$ cat src/rtl/full_adder_16.sv
// 16-bit ripple-carry adder with carry-in, carry-out and signed overflow,
// registered at the output. Built from 1-bit full-adder cells grouped into
// 4-bit slices, two 4-bit slices per 8-bit slice, two 8-bit slices per word.
//
// Build option: define FULL_ADDER_16_PIPE_EN to insert a pipeline register
// between the two 8-bit slices (2-cycle latency, same throughput). Without it
// the adder has 1-cycle latency.

// 1-bit full-adder cell.
module full_adder_16_fa (
    input  logic i_a,
    input  logic i_b,
    input  logic i_cin,
    output logic o_sum,
    output logic o_cout
);

    logic w_p;

    // Propagate term shared by the sum and carry equations.
    assign w_p    = i_a ^ i_b;
    assign o_sum  = w_p ^ i_cin;
    assign o_cout = (i_a & i_b) | (w_p & i_cin);

endmodule

// 4-bit ripple slice. Also exposes the carry into its MSB cell so the top
// slice of the word can form the signed-overflow flag.
module full_adder_16_add4 (
    input  logic [3:0] i_a,
    input  logic [3:0] i_b,
    input  logic       i_cin,
    output logic [3:0] o_sum,
    output logic       o_cout,
    output logic       o_cmsb
);

    // w_c[k] is the carry into bit k; w_c[4] is the carry out of the slice.
    logic [4:0] w_c;

    assign w_c[0] = i_cin;

    for (genvar gi = 0; gi < 4; gi++) begin : g_cell
        full_adder_16_fa u_fa (
            .i_a    (i_a[gi]),
            .i_b    (i_b[gi]),
            .i_cin  (w_c[gi]),
            .o_sum  (o_sum[gi]),
            .o_cout (w_c[gi+1])
        );
    end

    assign o_cout = w_c[4];
    assign o_cmsb = w_c[3];

endmodule

// 8-bit ripple slice: low nibble carry feeds the high nibble.
module full_adder_16_add8 (
    input  logic [7:0] i_a,
    input  logic [7:0] i_b,
    input  logic       i_cin,
    output logic [7:0] o_sum,
    output logic       o_cout,
    output logic       o_cmsb
);

    logic w_c4;
    logic w_unused_cmsb_lo;

    full_adder_16_add4 u_lo (
        .i_a    (i_a[3:0]),
        .i_b    (i_b[3:0]),
        .i_cin  (i_cin),
        .o_sum  (o_sum[3:0]),
        .o_cout (w_c4),
        .o_cmsb (w_unused_cmsb_lo)
    );

    full_adder_16_add4 u_hi (
        .i_a    (i_a[7:4]),
        .i_b    (i_b[7:4]),
        .i_cin  (w_c4),
        .o_sum  (o_sum[7:4]),
        .o_cout (o_cout),
        .o_cmsb (o_cmsb)
    );

endmodule

// Top level: two 8-bit slices plus output (and optional mid-chain) registers.
module full_adder_16 (
    input  logic        clk,
    input  logic        rst,
    input  logic        in_valid,
    input  logic [15:0] a,
    input  logic [15:0] b,
    input  logic        cin,
    output logic        out_valid,
    output logic [15:0] sum,
    output logic        ca,
    output logic        ovf
);

    logic [7:0]  w_sum_lo;
    logic [7:0]  w_sum_hi;
    logic        w_c8;
    logic        w_c15;
    logic        w_c16;
    logic        w_unused_c7;

    logic        r_out_valid;
    logic [15:0] r_sum;
    logic        r_ca;
    logic        r_ovf;

    // Low byte always works directly on the input operands.
    full_adder_16_add8 u_lo (
        .i_a    (a[7:0]),
        .i_b    (b[7:0]),
        .i_cin  (cin),
        .o_sum  (w_sum_lo),
        .o_cout (w_c8),
        .o_cmsb (w_unused_c7)
    );

`ifdef FULL_ADDER_16_PIPE_EN

    logic        r_s1_valid;
    logic [7:0]  r_s1_sum_lo;
    logic        r_s1_c8;
    logic [7:0]  r_s1_a_hi;
    logic [7:0]  r_s1_b_hi;

    // High byte consumes the operands and carry captured by stage 1.
    full_adder_16_add8 u_hi (
        .i_a    (r_s1_a_hi),
        .i_b    (r_s1_b_hi),
        .i_cin  (r_s1_c8),
        .o_sum  (w_sum_hi),
        .o_cout (w_c16),
        .o_cmsb (w_c15)
    );

    // Stage 1: capture low-byte result, mid-chain carry and upper operands.
    always_ff @(posedge clk) begin
        if (rst) begin
            r_s1_valid  <= 1'b0;
            r_s1_sum_lo <= 8'h00;
            r_s1_c8     <= 1'b0;
            r_s1_a_hi   <= 8'h00;
            r_s1_b_hi   <= 8'h00;
        end else begin
            r_s1_valid <= in_valid;
            if (in_valid) begin
                r_s1_sum_lo <= w_sum_lo;
                r_s1_c8     <= w_c8;
                r_s1_a_hi   <= a[15:8];
                r_s1_b_hi   <= b[15:8];
            end
        end
    end

    // Stage 2: finish the high byte and register the full result.
    always_ff @(posedge clk) begin
        if (rst) begin
            r_out_valid <= 1'b0;
            r_sum       <= 16'h0000;
            r_ca        <= 1'b0;
            r_ovf       <= 1'b0;
        end else begin
            r_out_valid <= r_s1_valid;
            if (r_s1_valid) begin
                r_sum <= {w_sum_hi, r_s1_sum_lo};
                r_ca  <= w_c16;
                r_ovf <= w_c15 ^ w_c16;
            end
        end
    end

`else

    // High byte chained directly off the low byte carry.
    full_adder_16_add8 u_hi (
        .i_a    (a[15:8]),
        .i_b    (b[15:8]),
        .i_cin  (w_c8),
        .o_sum  (w_sum_hi),
        .o_cout (w_c16),
        .o_cmsb (w_c15)
    );

    // Single output stage; data holds when no new operands arrive.
    always_ff @(posedge clk) begin
        if (rst) begin
            r_out_valid <= 1'b0;
            r_sum       <= 16'h0000;
            r_ca        <= 1'b0;
            r_ovf       <= 1'b0;
        end else begin
            r_out_valid <= in_valid;
            if (in_valid) begin
                r_sum <= {w_sum_hi, w_sum_lo};
                r_ca  <= w_c16;
                r_ovf <= w_c15 ^ w_c16;
            end
        end
    end

`endif

    assign out_valid = r_out_valid;
    assign sum       = r_sum;
    assign ca        = r_ca;
    assign ovf       = r_ovf;

endmodule

$ cat config.mk
export PLATFORM = asap7
export DESIGN_NAME = full_adder_16
export DESIGN_NICKNAME = d
export VERILOG_FILES = /design/src/rtl/full_adder_16.sv
export SDC_FILE = /design/constraint.sdc
export NUM_CORES = 1
export LEC_CHECK = 0
export BUFFER_PORTS_ARGS = -buffer_cell BUFx2_ASAP7_75t_R
export CAP_MARGIN = 20
export CORE_MARGIN = 1.5
export CORE_UTILIZATION = 45
export CORNER = WC
export CTS_BUF_LIST = BUFx4_ASAP7_75t_R BUFx8_ASAP7_75t_R BUFx16f_ASAP7_75t_R
export DETAILED_ROUTE_END_ITERATION = 6
export PLACE_DENSITY = 0.79
export SETUP_SLACK_MARGIN = 2.0
export SKIP_CTS_REPAIR_TIMING = 1
export SKIP_LAST_GASP = 1
export SYNTH_ARGS = -nofsm -noshare
export SYNTH_HDL_FRONTEND = slang
export SYNTH_SLANG_ARGS = --single-unit
export TNS_END_PERCENT = 50
$ cat constraint.sdc
# times in ps, capacitances in fF
create_clock -name clk -period 3500 [get_ports clk]
set_input_delay 525 -clock clk [delete_from_list [all_inputs] [get_ports clk]]
set_output_delay 525 -clock clk [all_outputs]
set_load 5 [all_outputs]
==> key figures <==
Clocking
  • Clock tree from TritonCTS: done
  • Clk pin slew, worst setup/hold paths: between 30 and 40 ps
  • Buffers from clock root to sink, at most: 2
  • Total clock sinks: 19
  • Clock latency reported for the late side of the worst-skew pair: a little over 70 ps
  • H-tree levels: 1
  • Number of clock buffers inserted by TritonCTS: 3
  • CTS Root Buffer Type: BUFx4_ASAP7_75t_R

Setup path
  • Origin of the critical flop-to-flop path: ovf
  • Worst Setup Path Type: primary input to register
  • Cell family contributing the most delay on the critical path: adder cells
  • Data arrival time of the worst path: between 1500 and 2000 ps
  • Reg-to-reg critical path endpoint: ovf
  • Reg2reg path depth: 2
  • Critical path launch point type: primary input
  • Critical-path cell with the highest stage delay: FAx1_ASAP7_75t_R
  • Critical path endpoint category: register
  • Largest fanout on the critical path: 2
  • Buffers plus inverters on the worst setup path: 15
  • Slack of the worst reg-to-reg path: between 3000 and 4000 ps
  • Biggest cell delay along the critical path: 58 ps
  • CP most frequent cell: FAx1_ASAP7_75t_R
  • Required @ worst endpoint: between 3000 and 4000 ps

Power
  • Leakage: roughly 190 nW
  • Maximum vdd ir drop: between 200 and 250 uV
  • Total power per unit cell area: ~700 nW/um2

GRT
  • Grt total ovfl: 0
  • Global-route wire length before repair: approximately 500 um
  • Number of global-route vias before repair: 1169
  • Largest net degree at the start of global routing: 33
  • Total global routing track utilization: 4.87%

Placed design
  • Cell Area, Placed: 19.7 um2
  • Number of port buffers: 54
  • Detailed Place HPWL: between 200 and 300 um
  • Global placement routability congestion: 0.534
  • Cell total after placement: 209

STA
  • Worst-case headroom to the max-slew limit: about 39%
  • Final worst hold slack: approximately 110 ps
  • Peak clock frequency supported by timing: roughly 650 MHz
  • Aggregate negative setup slack: 0 ps
  • Final period utilization: 43.8%
  • Unrepaired setup endpoints after global routing: no
  • Worst Tran Pin Value: approximately 190 ps
  • Hold Violations, Final: 0
  • Skew final: 0 ps
  • Time the worst path needs with I/O delays and setup: between 1500 and 2000 ps
  • Number of failing setup endpoints in the final timing report: 0
  • Number of max-slew violations in the final report: 0

Worst hold path
  • Hold path endpoint: sum[9]
  • Depth of the worst hold-timing path: 2
  • Type of the most critical hold path: register to register
  • Hold_sp: sum[9]

Detailed routing
  • Routed wirelength normalized by instance count: 1.45 um
  • Starting DRC count in detailed routing: 19
  • Number of iterations in the first detailed-routing pass: 3
  • Number of nets with antenna violations after detailed routing: 0
  • Post-route DRC violation count: 0
  • Total number of vias: around 1100
  • Drt via density: 5.13
  • Wire length reported by the detailed router: 308 um

Cells and area
  • Post-Layout Cell Count: around 210
  • Share of layout cells above drive strength 1: 46.8%
  • Net total in the final layout: between 200 and 250
  • Share of the core filled with cells: 59.3%
  • Number of diodes added for antenna fixing: 0
  • Synthesis-to-layout area growth: 22.7%
  • Layout Cell Area excl Fill: 20.1 um2

Logic synthesis
  • Share of the synthesized area in the top cell type: roughly a third
  • Most used standard cell by instance count after synthesis: INVx1_ASAP7_75t_R
  • Most instantiated cells after synthesis: INVx1_ASAP7_75t_R (37), DFFHQNx1_ASAP7_75t_R (19), OA211x2_ASAP7_75t_R (19)
  • Net count after synthesis: about 190
  • Share of async-settable or async-resettable flops after synthesis: 0%
  • Gate count after technology mapping: between 100 and 150
  • Post-synthesis cell area: 16.4 um2
  • Yosys reg bits: 19
  • Synth area leaders: DFFHQNx1_ASAP7_75t_R (34%), FAx1_ASAP7_75t_R (20%), OA211x2_ASAP7_75t_R (13%)
  • Syn Area/Cell: about 0.12 um2
  • Count of cell types in the netlist: 13
  • Sequential fraction of the synthesis area: approximately 34%
  • Yosys warning count: 1
  • Top_reg_cell synth: DFFHQNx1_ASAP7_75t_R
  • Cell taking the most area after synthesis: DFFHQNx1_ASAP7_75t_R

Run status
  • Result of the run: finished clean

Floorplanning
  • Count of pins on the block boundary: 55
  • Initial standard-cell utilization of the core: between 40 and 50%
  • Die height: about 9 um
  • Floorplan die area: a little over 80 um2
  • Die Width: around 9 um
  • Area inside the core boundary: 34.0 um2
  • # rows: 21

Flow run
  • Reported max-cap violation count: 0
[how the worst max path moves through the flow]
stage | from | end | slack [ps] | depth (start not counted)
2_1_floorplan | b[0] | sum[15] | 1954 | 32
3_3_place_gp | b[0] | sum[15] | 1901 | 32
3_5_place_dp | b[0] | sum[15] | 1874 | 32
4_1_cts | b[0] | sum[15] | 1954 | 32
5_1_grt | b[0] | sum[15] | 1899 | 32
6_report | b[0] | sum[15] | 1967 | 32
[cell usage in the layout (no fill, tap or decap), drive strengths merged]
| cell type | Yosys | final |
|---|---|---|
| AND2 | 1 | 1 |
| AO21 | 1 | 1 |
| BUF | 21 | 58 |
| DFFHQN | 19 | 19 |
| FA | 16 | 16 |
| INV | 39 | 39 |
| NAND2 | 17 | 17 |
| NOR3 | 1 | 1 |
| OA211 | 19 | 19 |
[final cells by class]
class	count	area, um2
clock buffers	4	0.408
fillers	199	13.8
inverters	39	1.74
multi-input cells	55	7.30
flip-flops and latches	19	5.54
well taps	42	1.22
repair buffers	54	3.94
[flip-flops by register name, indices dropped and copies added, names as in the netlist]
register and count:
ovf 1, ca 1, sum 16, out_valid 1
[worst reg2reg max path, stage delays in order (launching register included)]
cell	delay (ps)
DFFHQNx1_ASAP7_75t_R	87
AO21x1_ASAP7_75t_R	43
NOR3x1_ASAP7_75t_R	22
[metal layers]
layer  wire [um]  GRT usage [%]
M2           108           9.27
M3           129           8.60
M4            48           3.77
M5            21           2.68
M6             0              0
M7             0              0
[report_power, final]
part           switching [mW]  total (mW)  internal (mW)
Sequential           0.000165     0.00587        0.00566
Combinational         0.00280     0.00510        0.00217
Clock                 0.00146     0.00308        0.00161
Total                 0.00443      0.0141        0.00943
[metrics by stage]
step	power, mW	worst slack [ps]
floorplan	0.0103	1954
global placement	0.0111	1901
detailed placement	0.0112	1874
CTS	0.0142	1954
global route	0.0145	1899
finish	0.0141	1967
[cells by family after synthesis]
logic type | Yosys count | synth area share [%]
buf+inv | 60 | 21.8
compound gates | 20 | 14.0
simple gates | 19 | 10.6
flops | 19 | 33.7
fa+ha+maj | 16 | 19.9
(Power assumes the default switching activity.)
